==> src/rtl/prog_loader.sv <==
// prog_loader: byte-stream program loader.
// Receives a framed program image (SYNC, 16-bit word count, hi/lo data bytes,
// checksum), writes each word into CPU memory and releases the CPU from reset
// only after the whole frame has been received with a good checksum.
module prog_loader #(
  parameter int         ADDR_WIDTH = 10,
  parameter int         RST_HOLD   = 16,
  parameter logic [7:0] SYNC       = 8'h4C
) (
  input  logic                  CLK,
  input  logic                  RST,
  input  logic [7:0]            rx_data,
  input  logic                  rx_valid,
  output logic                  rx_ready,
  output logic [ADDR_WIDTH-1:0] mem_addr,
  output logic [15:0]           mem_data,
  output logic                  mem_wr,
  output logic                  cpu_rst,
  output logic                  busy,
  output logic                  done,
  output logic                  err
);

  typedef enum logic [2:0] {
    S_RUN, S_LEN_HI, S_LEN_LO, S_DATA_HI, S_DATA_LO, S_CHECK, S_RELEASE, S_ERROR
  } state_t;

  // Memory depth in words; 17 bits so a 16-bit length can be compared safely.
  localparam logic [16:0] DEPTH  = 17'd1 << ADDR_WIDTH;
  localparam int          HOLD_W = $clog2(RST_HOLD + 1);

  state_t                  state_r;
  logic [15:0]             len_r;
  logic [7:0]              data_hi_r;
  logic [7:0]              sum_r;
  logic [16:0]             word_cnt_r;
  logic [HOLD_W-1:0]       hold_cnt_r;
  logic                    rx_ready_r;
  logic [ADDR_WIDTH-1:0]   mem_addr_r;
  logic [15:0]             mem_data_r;
  logic                    mem_wr_r;
  logic                    cpu_rst_r;
  logic                    busy_r;
  logic                    done_r;
  logic                    err_r;

  logic                    accept_s;
  logic [7:0]              sum_next_s;
  logic [15:0]             len_s;

  assign accept_s   = rx_valid & rx_ready_r;
  assign sum_next_s = sum_r + rx_data;
  assign len_s      = {len_r[15:8], rx_data};

  assign rx_ready = rx_ready_r;
  assign mem_addr = mem_addr_r;
  assign mem_data = mem_data_r;
  assign mem_wr   = mem_wr_r;
  assign cpu_rst  = cpu_rst_r;
  assign busy     = busy_r;
  assign done     = done_r;
  assign err      = err_r;

  // Frame-parsing FSM with all outputs registered alongside the state.
  always_ff @(posedge CLK) begin
    if (!RST) begin
      state_r    <= S_RUN;
      len_r      <= 16'h0000;
      data_hi_r  <= 8'h00;
      sum_r      <= 8'h00;
      word_cnt_r <= 17'd0;
      hold_cnt_r <= '0;
      rx_ready_r <= 1'b1;
      mem_addr_r <= '0;
      mem_data_r <= 16'h0000;
      mem_wr_r   <= 1'b0;
      cpu_rst_r  <= 1'b1;
      busy_r     <= 1'b0;
      done_r     <= 1'b0;
      err_r      <= 1'b0;
    end else begin
      mem_wr_r <= 1'b0;
      case (state_r)
        S_RUN, S_ERROR: begin
          // Non-SYNC bytes are swallowed; SYNC starts a fresh frame.
          if (accept_s && (rx_data == SYNC)) begin
            state_r    <= S_LEN_HI;
            sum_r      <= 8'h00;
            word_cnt_r <= 17'd0;
            done_r     <= 1'b0;
            err_r      <= 1'b0;
            busy_r     <= 1'b1;
            cpu_rst_r  <= 1'b0;
          end
        end
        S_LEN_HI: begin
          if (accept_s) begin
            len_r[15:8] <= rx_data;
            sum_r       <= sum_next_s;
            state_r     <= S_LEN_LO;
          end
        end
        S_LEN_LO: begin
          if (accept_s) begin
            len_r[7:0] <= rx_data;
            sum_r      <= sum_next_s;
            if ({1'b0, len_s} > DEPTH) begin
              // Image larger than memory: reject before any write.
              state_r <= S_ERROR;
              err_r   <= 1'b1;
              busy_r  <= 1'b0;
            end else if (len_s == 16'h0000) begin
              state_r <= S_CHECK;
            end else begin
              state_r <= S_DATA_HI;
            end
          end
        end
        S_DATA_HI: begin
          if (accept_s) begin
            data_hi_r <= rx_data;
            sum_r     <= sum_next_s;
            state_r   <= S_DATA_LO;
          end
        end
        S_DATA_LO: begin
          if (accept_s) begin
            sum_r      <= sum_next_s;
            mem_wr_r   <= 1'b1;
            mem_addr_r <= word_cnt_r[ADDR_WIDTH-1:0];
            mem_data_r <= {data_hi_r, rx_data};
            word_cnt_r <= word_cnt_r + 17'd1;
            if ((word_cnt_r + 17'd1) == {1'b0, len_r}) begin
              state_r <= S_CHECK;
            end else begin
              state_r <= S_DATA_HI;
            end
          end
        end
        S_CHECK: begin
          if (accept_s) begin
            if (sum_next_s == 8'h00) begin
              state_r    <= S_RELEASE;
              rx_ready_r <= 1'b0;
              hold_cnt_r <= '0;
            end else begin
              // Words already written stay in memory; CPU stays held.
              state_r <= S_ERROR;
              err_r   <= 1'b1;
              busy_r  <= 1'b0;
            end
          end
        end
        S_RELEASE: begin
          // CPU reset stays asserted for RST_HOLD cycles, then the CPU runs.
          if (hold_cnt_r == HOLD_W'(RST_HOLD - 1)) begin
            state_r    <= S_RUN;
            cpu_rst_r  <= 1'b1;
            done_r     <= 1'b1;
            busy_r     <= 1'b0;
            rx_ready_r <= 1'b1;
          end else begin
            hold_cnt_r <= hold_cnt_r + HOLD_W'(1);
          end
        end
        default: begin
          state_r    <= S_RUN;
          rx_ready_r <= 1'b1;
          cpu_rst_r  <= 1'b1;
          busy_r     <= 1'b0;
        end
      endcase
    end
  end

endmodule

==> config.mk <==
export PLATFORM = asap7
export DESIGN_NAME = prog_loader
export DESIGN_NICKNAME = d
export VERILOG_FILES = /design/src/rtl/prog_loader.sv
export SDC_FILE = /design/constraint.sdc
export NUM_CORES = 1
export LEC_CHECK = 0
export ABC_CLOCK_PERIOD_IN_PS = 1000
export BUFFER_PORTS_ARGS = -buffer_cell BUFx4_ASAP7_75t_R
export CAP_MARGIN = 20
export CORE_MARGIN = 1.2
export CORE_UTILIZATION = 31
export CORNER = WC
export DETAILED_ROUTE_END_ITERATION = 8
export PLACE_DENSITY = 0.54
export SLEW_MARGIN = 10
export SYNTH_ARGS = -nofsm -noshare
export SYNTH_HDL_FRONTEND = slang
export SYNTH_SLANG_ARGS = --single-unit
==> constraint.sdc <==
# times in ps, capacitances in fF
create_clock -name CLK -period 1000 [get_ports CLK]
set_input_delay 200 -clock CLK [delete_from_list [all_inputs] [get_ports CLK]]
set_output_delay 200 -clock CLK [all_outputs]
set_load 5 [all_outputs]
==> flow_summary.json, run 1 <==
{
  "cts_setup_buffers": 0,
  "required_ps": 1077,
  "critical-path-slowest-cell": "OR5x1",
  "hold_depth": 2,
  "fmax_mhz": 1330,
  "die_h_um": 18.2,
  "cts_made_buffers": 9,
  "cts_tree": "done",
  "p_int_w": 0.000216,
  "cts_max_path_buffers": 2,
  "cap_violations": 0,
  "relSlewSlack_pct": 27.4,
  "ant_nets": 0,
  "drtIter0Drc": 67,
  "yosysTopAreaCellShare_pct": 33.6,
  "syn2layout_area_growth_pct": 3.81,
  "synth_common_cells": "89 x DFFHQNx1, 85 x BUFx2, 74 x INVx1",
  "seq_power_share_pct": 35.0,
  "gp_congestion": 0.555,
  "ir_drop_v": 0.00131,
  "path_max_fanout": 10,
  "rows": 57,
  "cts_resized": 0,
  "ys.flop_type": "DFFHQNx1",
  "synth_largest_area_cell": "DFFHQNx1",
  "h-tree-depth": 3,
  "yosysWarnings": 1,
  "path_cells": "OR5x1 > OR4x2 > OR4x1 > OR3x1 > XNOR2x1 > OA211x2 > AND5x1 > AO21x1 > AND3x1",
  "insertion_delay_ps": 98,
  "pwr-share-clk_pct": 18.1,
  "p_comb_share_pct": 46.9,
  "power_switching_w": 0.000128,
  "synthTopCellsByArea": "DFFHQNx1 34%, OA211x2 8.5%, BUFx2 8.0%",
  "powerDensity_nw_per_um2": 4290,
  "start_util_pct": 31.9,
  "port-buffer-count": 42,
  "tns_ps": 0,
  "endpoint_kind": "register",
  "dieArea_um2": 331,
  "die_w_um": 18.2,
  "syn_inst": 640,
  "synth_fp_nets": 653,
  "finish.instance_area_um2": 80.2,
  "timing.final.crit_share_pct": 75.2,
  "track_usage_pct": 5.90,
  "avgSynthCellArea_um2": 0.121,
  "post_drt_wl_per_cell_um": 2.18,
  "async_flop_share_pct": 0,
  "reg2reg_depth": 9,
  "netlist_area_um2": 77.3,
  "fin_skew_ps": 7.09,
  "startpoint_type": "register",
  "drt-total-wl_um": 1580,
  "dpl-instance-area_um2": 78.0,
  "layout_min_cycle_time_ps": 752,
  "drive_above_1_share_pct": 35.3,
  "swShare_pct": 37.1,
  "antenna_cells": 0,
  "p_leak_nw": 1080,
  "synth_most_common_cell": "DFFHQNx1",
  "routed_via_density": 7.13,
  "grt_setup_unrepaired": "no",
  "coreArea_um2": 242,
  "synth-seq-area-share_pct": 33.6,
  "slowest_delay_ps": 133,
  "drc": 0,
  "post-dp-hpwl_um": 1090,
  "cp_top_family": "simple AND/OR/NAND/NOR gates",
  "drtPass1Iterations": 3,
  "cp_num_cells": 9,
  "vias": 5154,
  "clk_pin_slew_worst_paths_ps": 43,
  "hold_viol_final": 0,
  "hold_path_class": "reg2reg",
  "cts_sinks": 89,
  "ys_seq_elements": 89,
  "layout.nets": 617,
  "grt_max_degree": 47,
  "report.final.slew_viol_count": 0,
  "hold_buffers": 0,
  "outcome": "finished clean",
  "pin_count": 43,
  "worst_pin_slew_ps": 232,
  "critPathArrivalTime_ps": 828,
  "criticalPathCategory": "reg2reg",
  "setup_viol": 0,
  "cts_root_buf": "BUFx4",
  "path_buf_inv": 0,
  "grt_pass1_vias": 4687,
  "synth_cell_type_count": 39,
  "overflow": 0,
  "grt_pass1_wl_um": 2460
}
[layout make-up]
class / count / area, um^2
Fill cell: 1118 / 162
Multi-Input combinational cell: 385 / 40.9
Sequential cell: 89 / 26.0
Timing Repair Buffer: 45 / 4.51
Tap cell: 114 / 3.32
Inverter: 74 / 3.24
Clock buffer: 14 / 2.10
Clock inverter: 2 / 0.146
[worst register-to-register path, stage delays in order, from the launching register on]
cell,delay (ps)
DFFHQNx1,120
OR5x1,134
OR4x2,108
OR4x1,97
OR3x1,61
XNOR2x1,27
OA211x2,45
AND5x1,66
AO21x1,36
AND3x1,37
[per-stage QoR]
| stage | setup slack [ps] | cells | hold slack, ps | power, W | util [%] |
|---|---|---|---|---|---|
| final | 248 | 723 | 98.0 | 0.000344 | 33.2 |
| after global routing | 226 | 723 | 102 | 0.000357 | 33.2 |
| after CTS | 251 | 723 | 98.4 | 0.000345 | 33.2 |
| after detailed placement | 147 | 707 | 98.3 | 0.000286 | 32.2 |
| after global placement | 152 | 707 | 98.3 | 0.000285 | 32.2 |
| after floorplan | 202 | 640 | 102 | 0.000273 | - |
[power groups by stage]
stage / Sequential (W) / Combinational [W] / Clock (W)
2_1_floorplan: 0.000118 / 0.000154 / 0
3_3_place_gp: 0.000124 / 0.000160 / 0
3_5_place_dp: 0.000124 / 0.000161 / 0
4_1_cts: 0.000121 / 0.000162 / 0.0000629
5_1_grt: 0.000122 / 0.000170 / 0.0000657
6_report: 0.000120 / 0.000161 / 0.0000623
[cells by family after synthesis]
logic type               count (synthesis)  synth area share [%]
AO/OA/AOI/OAI                          163                  23.3
XOR/XNOR                                30                  6.25
adder cells (fa/ha/maj)                  9                  1.72
buffers and inverters                  166                  13.4
flip-flops                              89                  33.6
AND/OR/NAND/NOR                        183                  21.7
[flip-flops by register name, indices dropped and copies added, names as in the netlist]
signal and count:
busy 1, cpu_rst 1, data_hi_r 8, done 1, err 1, hold_cnt_r 5
len_r 16, mem_addr 10, mem_data 16, mem_wr 1, rx_ready 1, state_r 3
sum_r 8, word_cnt_r 17
[cells in the final DEF, fill, tap and decap left out, drive strengths merged]
cell type	instances
DFFHQN	89
INV	76
NAND2	59
BUF	59
OA211	56
AO21	40
OR3	27
OA21	26
AND2	24
XNOR2	24
NOR2	21
AND3	19
OAI21	11
AOI21	10
OR4	8
OR2	8
MAJ	7
AND4	7
XOR2	6
OAI22	6
AO32	5
AND5	4
AO221	4
NAND3	3
OR5	2
FA	2
AO22	1
OA221	1
AOI211	1
NOR3	1
AOI22	1
OA22	1
[per-layer routing]
| metal | GRT usage (%) | wire length, um | up-vias |
|---|---|---|---|
| M2 | 13.8 | 688 | 2871 |
| M4 | 2.04 | 97 | 35 |
| M3 | 11.8 | 765 | 214 |
| M7 | 0 | 0 | - |
| M1 | - | - | 2034 |
| M5 | 0.975 | 27 | 0 |
| M6 | 0 | 0 | 0 |
[final timing paths]
path            startpoint         end  slack, ps
max          word_cnt_r[1]  state_r[2]        248
min                cpu_rst     cpu_rst         98
max reg2reg  word_cnt_r[1]  state_r[2]        248
min reg2reg        cpu_rst     cpu_rst         98
(Power assumes the default switching activity.)
==> run 2: changes to the inputs <==
Settings changed: ABC_AREA from default to 1, ABC_CLOCK_PERIOD_IN_PS 1000 to 750.
Clock period 1000 ps to 750 ps, I/O delays scaled along.
==> run 2 against run 1 <==
- area after synthesis grew 2.6%
- first-iteration DRC count increased by 13%
- sequential share of layout area fell by 1.8 points
- count of clock-buffer cells in the layout fell by 1
- register-to-register slack worse by 84 ps
- cell count is 9.4% higher
- hold slack lost 19 ps
- routed wire length down 4.3%
- power increased by 38%
- via count rose by 1.1%
- critical path type is now in2reg
==> flow_summary.json, run 2 <==
{
  "insertion_delay_ps": 96,
  "cts_max_path_buffers": 2,
  "hold_buffers": 0,
  "reg2reg_to": "rx_ready",
  "critical-path-slowest-cell": "FAx1",
  "dieArea_um2": 338,
  "criticalPathCategory": "in2reg",
  "post-dp-hpwl_um": 1100,
  "grt_pass1_vias": 5000,
  "vias": 5213,
  "outcome": "finished clean",
  "p_int_w": 0.000295,
  "pin_count": 43,
  "largest_reg_flops": 17,
  "seq_power_share_pct": 34.5,
  "r2r-start": "sum_r[0]",
  "syn2layout_area_growth_pct": 7.15,
  "hold_viol_final": 0,
  "synth_common_cells": "119 x INVx1, 89 x DFFHQNx1, 59 x NAND2x1",
  "port-buffer-count": 42,
  "synth_most_common_cell": "INVx1",
  "tns_ps": 0,
  "cts_tree": "done",
  "reg2reg_depth": 11,
  "synth_fp_nets": 686,
  "wl_m4_um": 86,
  "overflow": 0,
  "endpoint": "rx_ready",
  "cts_root_buf": "BUFx4",
  "fin_skew_ps": 7.12,
  "die_h_um": 18.4,
  "synth_cell_type_count": 38,
  "slowest_delay_ps": 106,
  "layout_min_cycle_time_ps": 596,
  "layout_common_cells": "118 x INVx1, 89 x DFFHQNx1, 59 x NAND2x1",
  "critPathArrivalTime_ps": 667,
  "path_cells": "BUFx4 > INVx1 > NOR2x1 > FAx1 > FAx1 > NOR3x1 > NAND2x1 > AOI21x1 > NAND2x1 > NOR3x1 > AOI21x1 > NOR2x1 > OAI21x1",
  "wl_m3_um": 704,
  "die_w_um": 18.4,
  "p_comb_share_pct": 48.6,
  "powerDensity_nw_per_um2": 5610,
  "wl_m2_um": 675,
  "async_flop_share_pct": 0,
  "worst_pin_slew_ps": 222,
  "drive_above_1_share_pct": 32.4,
  "cap_violations": 0,
  "power_switching_w": 0.000181,
  "fmax_mhz": 1680,
  "avgSynthCellArea_um2": 0.118,
  "layout_commonest_cell": "INVx1",
  "endpoint_kind": "register",
  "drt-total-wl_um": 1510,
  "grt_pass1_wl_um": 2440,
  "yosysTopAreaCellShare_pct": 32.7,
  "synth-seq-area-share_pct": 32.7,
  "cts_setup_buffers": 0,
  "cts_sinks": 89,
  "drc": 0,
  "synthTopCellsByArea": "DFFHQNx1 33%, OA21x2 7.2%, INVx1 6.6%",
  "ys_seq_elements": 89,
  "path_max_fanout": 6,
  "finish.instance_area_um2": 85.0,
  "synth_largest_area_cell": "DFFHQNx1",
  "coreArea_um2": 249,
  "yosysWarnings": 1,
  "gp_congestion": 0.533,
  "netlist_area_um2": 79.3,
  "cts_resized": 0,
  "ys.flop_type": "DFFHQNx1",
  "dpl-instance-area_um2": 82.9,
  "track_usage_pct": 5.54,
  "ant_nets": 0,
  "timing.final.crit_share_pct": 79.5,
  "report.final.slew_viol_count": 0,
  "clk_pin_slew_worst_paths_ps": 39,
  "hold_path_class": "reg2reg",
  "drtIter0Drc": 76,
  "ir_drop_v": 0.00173,
  "grt_max_degree": 79,
  "post_drt_wl_per_cell_um": 1.91,
  "routed_via_density": 6.59,
  "drtPass1Iterations": 3,
  "startpoint": "rx_data[0]",
  "rows": 58,
  "cts_made_buffers": 9,
  "antenna_cells": 0,
  "grt_setup_unrepaired": "no",
  "reg2reg_slack_ps": 164,
  "start_util_pct": 31.8,
  "startpoint_type": "input pin",
  "relSlewSlack_pct": 30.5,
  "layout.nets": 686,
  "required_ps": 821,
  "h-tree-depth": 3,
  "syn_inst": 673,
  "swShare_pct": 38.0,
  "top_register": "word_cnt_r",
  "pwr-share-clk_pct": 16.9,
  "p_leak_nw": 1120,
  "setup_viol": 0
}
run 2: layout make-up:
cell class              instances  area, um^2
repair buffers                 45        4.51
clock buffers                  13        2.11
multi-input cells             403        43.4
well taps                     116        3.38
inverters                     125        5.58
flip-flops and latches         89        26.0
fillers                      1203         164
run 2: through the flow:
| stage | setup slack, ps | utilization [%] | hold WS (ps) | power (W) | instances |
|---|---|---|---|---|---|
| 4_1_cts | 157 | 34.1 | 80.1 | 0.000480 | 791 |
| 5_1_grt | 138 | 34.1 | 83.9 | 0.000497 | 791 |
| 6_report | 154 | 34.1 | 79.4 | 0.000477 | 791 |
| 2_1_floorplan | 85.7 | - | 74.7 | 0.000382 | 673 |
| 3_3_place_gp | 70.9 | 33.2 | 77.7 | 0.000400 | 778 |
| 3_5_place_dp | 55.9 | 33.2 | 80.1 | 0.000402 | 778 |
run 2: how the worst min path moves through the flow:
stage | from | end | cells after the start
final | cpu_rst | cpu_rst | 1
after global routing | cpu_rst | cpu_rst | 1
after CTS | cpu_rst | cpu_rst | 1
after detailed placement | cpu_rst | cpu_rst | 1
after global placement | cpu_rst | cpu_rst | 1
after floorplan | cpu_rst | cpu_rst | 1
run 2: worst max-delay path, delay by kind of cell:
family,cells,cell delay [ps]
AO/OA/AOI/OAI,3,101
adder cells (fa/ha/maj),2,160
buffers and inverters,2,59
AND/OR/NAND/NOR,6,194
run 2: power groups by stage:
stage	sequential, W	clock [W]	combinational [W]
after floorplan	0.000166	0	0.000216
after global placement	0.000169	0	0.000231
after detailed placement	0.000169	0	0.000233
after CTS	0.000164	0.0000823	0.000234
after global routing	0.000166	0.0000859	0.000245
final	0.000164	0.0000806	0.000232
run 2: cells by family (layout without fill, tap and decap cells):
family	after synthesis	in the layout	share of synthesized area, %
AND/OR/NAND/NOR	194	194	24.0
AO/OA/AOI/OAI	185	185	25.8
buffers and inverters	181	183	12.5
flip-flops	89	89	32.7
XOR/XNOR	22	22	4.49
adder cells (fa/ha/maj)	2	2	0.515
run 2: per-layer routing:
layer	up-vias	part of all wire (%)	GRT usage [%]
M5	0	2.9	1.89
M2	2859	45	13.2
M3	202	47	10.6
M4	32	5.7	1.28
M7	-	0	0
M1	2120	-	-
M6	0	0	0
==> run 3: changes to the inputs <==
Settings changed: ABC_CLOCK_PERIOD_IN_PS 750 to 490, PLACE_DENSITY 0.54 to 0.55.
Clock period 750 ps to 490 ps, I/O delays scaled along.
==> run 3 against run 2 <==
- the run now ends with setup timing unresolved
- sequential share of layout area is 2.3 points lower
- critical path depth is 1 lower
- routed wire length is 1.9% higher
- global-route usage is 0.18 points higher
- power is 61% higher
- via count is 4.7% higher
- worst setup slack worse by 210 ps
- cell count is 10% higher
- sequential cell count stayed put
- non-clock buffer count is 79 higher
- clock power is 43% higher
- first-iteration DRC count is 9.2% lower
- critical path type is now reg2reg
==> flow_summary.json, run 3 (synthesis results as in run 2) <==
{
  "outcome": "finished, violations left",
  "failed_checks": "setup timing",
  "powerDensity_nw_per_um2": 8340,
  "power_w": 0.000766,
  "startpoint_type": "register",
  "pre_cts_ws_ps": -140,
  "hold_viol_final": 0,
  "cts_root_buf": "BUFx4",
  "startpoint": "sum_r[0]",
  "r2r-start": "sum_r[0]",
  "relSlewSlack_pct": 40.4,
  "seq_power_share_pct": 32.3,
  "cts_tree": "done",
  "cap_violations": 0,
  "layout_commonest_cell": "INVx1",
  "drtPass1Iterations": 4,
  "cts_max_path_buffers": 2,
  "layout_min_cycle_time_ps": 549,
  "die_h_um": 18.4,
  "port-buffer-count": 42,
  "layout.cells.non_filler": 873,
  "hold_buffers": 0,
  "post_drt_wl_per_cell_um": 1.76,
  "ir_drop_v": 0.00288,
  "endpoint_kind": "register",
  "syn2layout_area_growth_pct": 15.8,
  "die_w_um": 18.4,
  "grt_pass1_vias": 5358,
  "p_comb_share_pct": 52.8,
  "vias": 5458,
  "grt_pass1_wl_um": 2560,
  "h-tree-depth": 3,
  "cts_sinks": 89,
  "drtIter0Drc": 69,
  "reg2reg_depth": 12,
  "setup_viol": 10,
  "routed_via_density": 6.25,
  "hold_start": "rx_data[5]",
  "gp_congestion": 0.551,
  "drc": 0,
  "cts_made_buffers": 9,
  "timing.final.crit_share_pct": 112,
  "overflow": 0,
  "track_usage_pct": 5.72,
  "dp.cells": 846,
  "hold_depth": 2,
  "swShare_pct": 39.0,
  "antenna_cells": 0,
  "pin_count": 43,
  "pwr-share-clk_pct": 14.9,
  "report.final.slew_viol_count": 0,
  "grt_max_degree": 33,
  "coreArea_um2": 249,
  "power_switching_w": 0.000299,
  "criticalPathCategory": "reg2reg",
  "required_ps": 560,
  "fmax_mhz": 1820,
  "hold_path_class": "in2reg",
  "tns_ps": -495,
  "drive_above_1_share_pct": 40.3,
  "layout.nets": 765,
  "ant_nets": 0,
  "path_max_fanout": 6,
  "largest_reg_flops": 17,
  "post-dp-hpwl_um": 1180,
  "p_int_w": 0.000466,
  "insertion_delay_ps": 100,
  "postLayoutSetupSlackWorst_ps": -59.0,
  "start_util_pct": 31.8,
  "rows": 58,
  "dieArea_um2": 338,
  "layout_common_cells": "117 x INVx1, 89 x DFFHQNx1, 68 x BUFx2",
  "top_register": "word_cnt_r",
  "critPathArrivalTime_ps": 619,
  "clk_pin_slew_worst_paths_ps": 44,
  "grt_setup_unrepaired": "yes",
  "worst_pin_slew_ps": 191,
  "fin_skew_ps": 9.76,
  "p_leak_nw": 1260,
  "drt-total-wl_um": 1540
}
## run 3: path summary, 6_finish.rpt
check                                      to  slack, ps
worst max-delay path            hold_cnt_r[3]        -59
worst min-delay path              mem_data[5]         49
worst max register to register  hold_cnt_r[3]        -59
worst min register to register        cpu_rst         76
## run 3: worst max-delay path: stages (launching register included)
cell and delay [ps]:
DFFHQNx1 100, NOR2x2 25, FAx1 56, FAx1 99
NOR3x1 50, NAND2x1 29, AOI21x1 19, NAND2x1 24
NOR3x1 26, AOI21x1 23, BUFx6f 34, OAI21x1 16
AOI21x1 19
## run 3: final cells by class
type	count	area [um^2]
Tap cell	116	3.38
Inverter	125	5.98
Sequential cell	89	26.0
Fill cell	1223	158
Timing Repair Buffer	124	10.7
Multi-Input combinational cell	403	43.7
Clock inverter	5	0.714
Clock buffer	11	1.43
## run 3: metal layers
| layer | GRT usage [%] | up-vias | wire (um) |
|---|---|---|---|
| M1 | - | 2280 | - |
| M2 | 13.4 | 2970 | 660 |
| M3 | 11.3 | 178 | 747 |
| M4 | 1.77 | 30 | 96 |
| M5 | 1.35 | 0 | 34 |
| M6 | 0 | 0 | 0 |
| M7 | 0 | - | 0 |
## run 3: power groups by stage
stage                     Combinational, W  Sequential [W]  Clock, W
after CTS                         0.000406        0.000248  0.000117
after detailed placement          0.000400        0.000256         0
after global routing              0.000426        0.000249  0.000123
final                             0.000404        0.000247  0.000115
after global placement            0.000398        0.000256         0
after floorplan                   0.000331        0.000254         0
## run 3: per-stage QoR
step                hold slack, ps  cell area [um^2]  util, %
finish                        48.9              91.9     36.8
global route                  40.2              91.9     36.8
CTS                           45.1              91.2     36.5
detailed placement            77.4              88.6     35.5
floorplan                     74.7              79.8        -
global placement              77.4              88.6     35.5
## run 3: timing repair
action,4_1_cts,5_1_grt
setup endpoints to repair,12,13
endpoints found under the hold margin,0,0
gates cloned,0,0
resized for setup,2,3
pin swaps,11,14
setup buffers,4,7
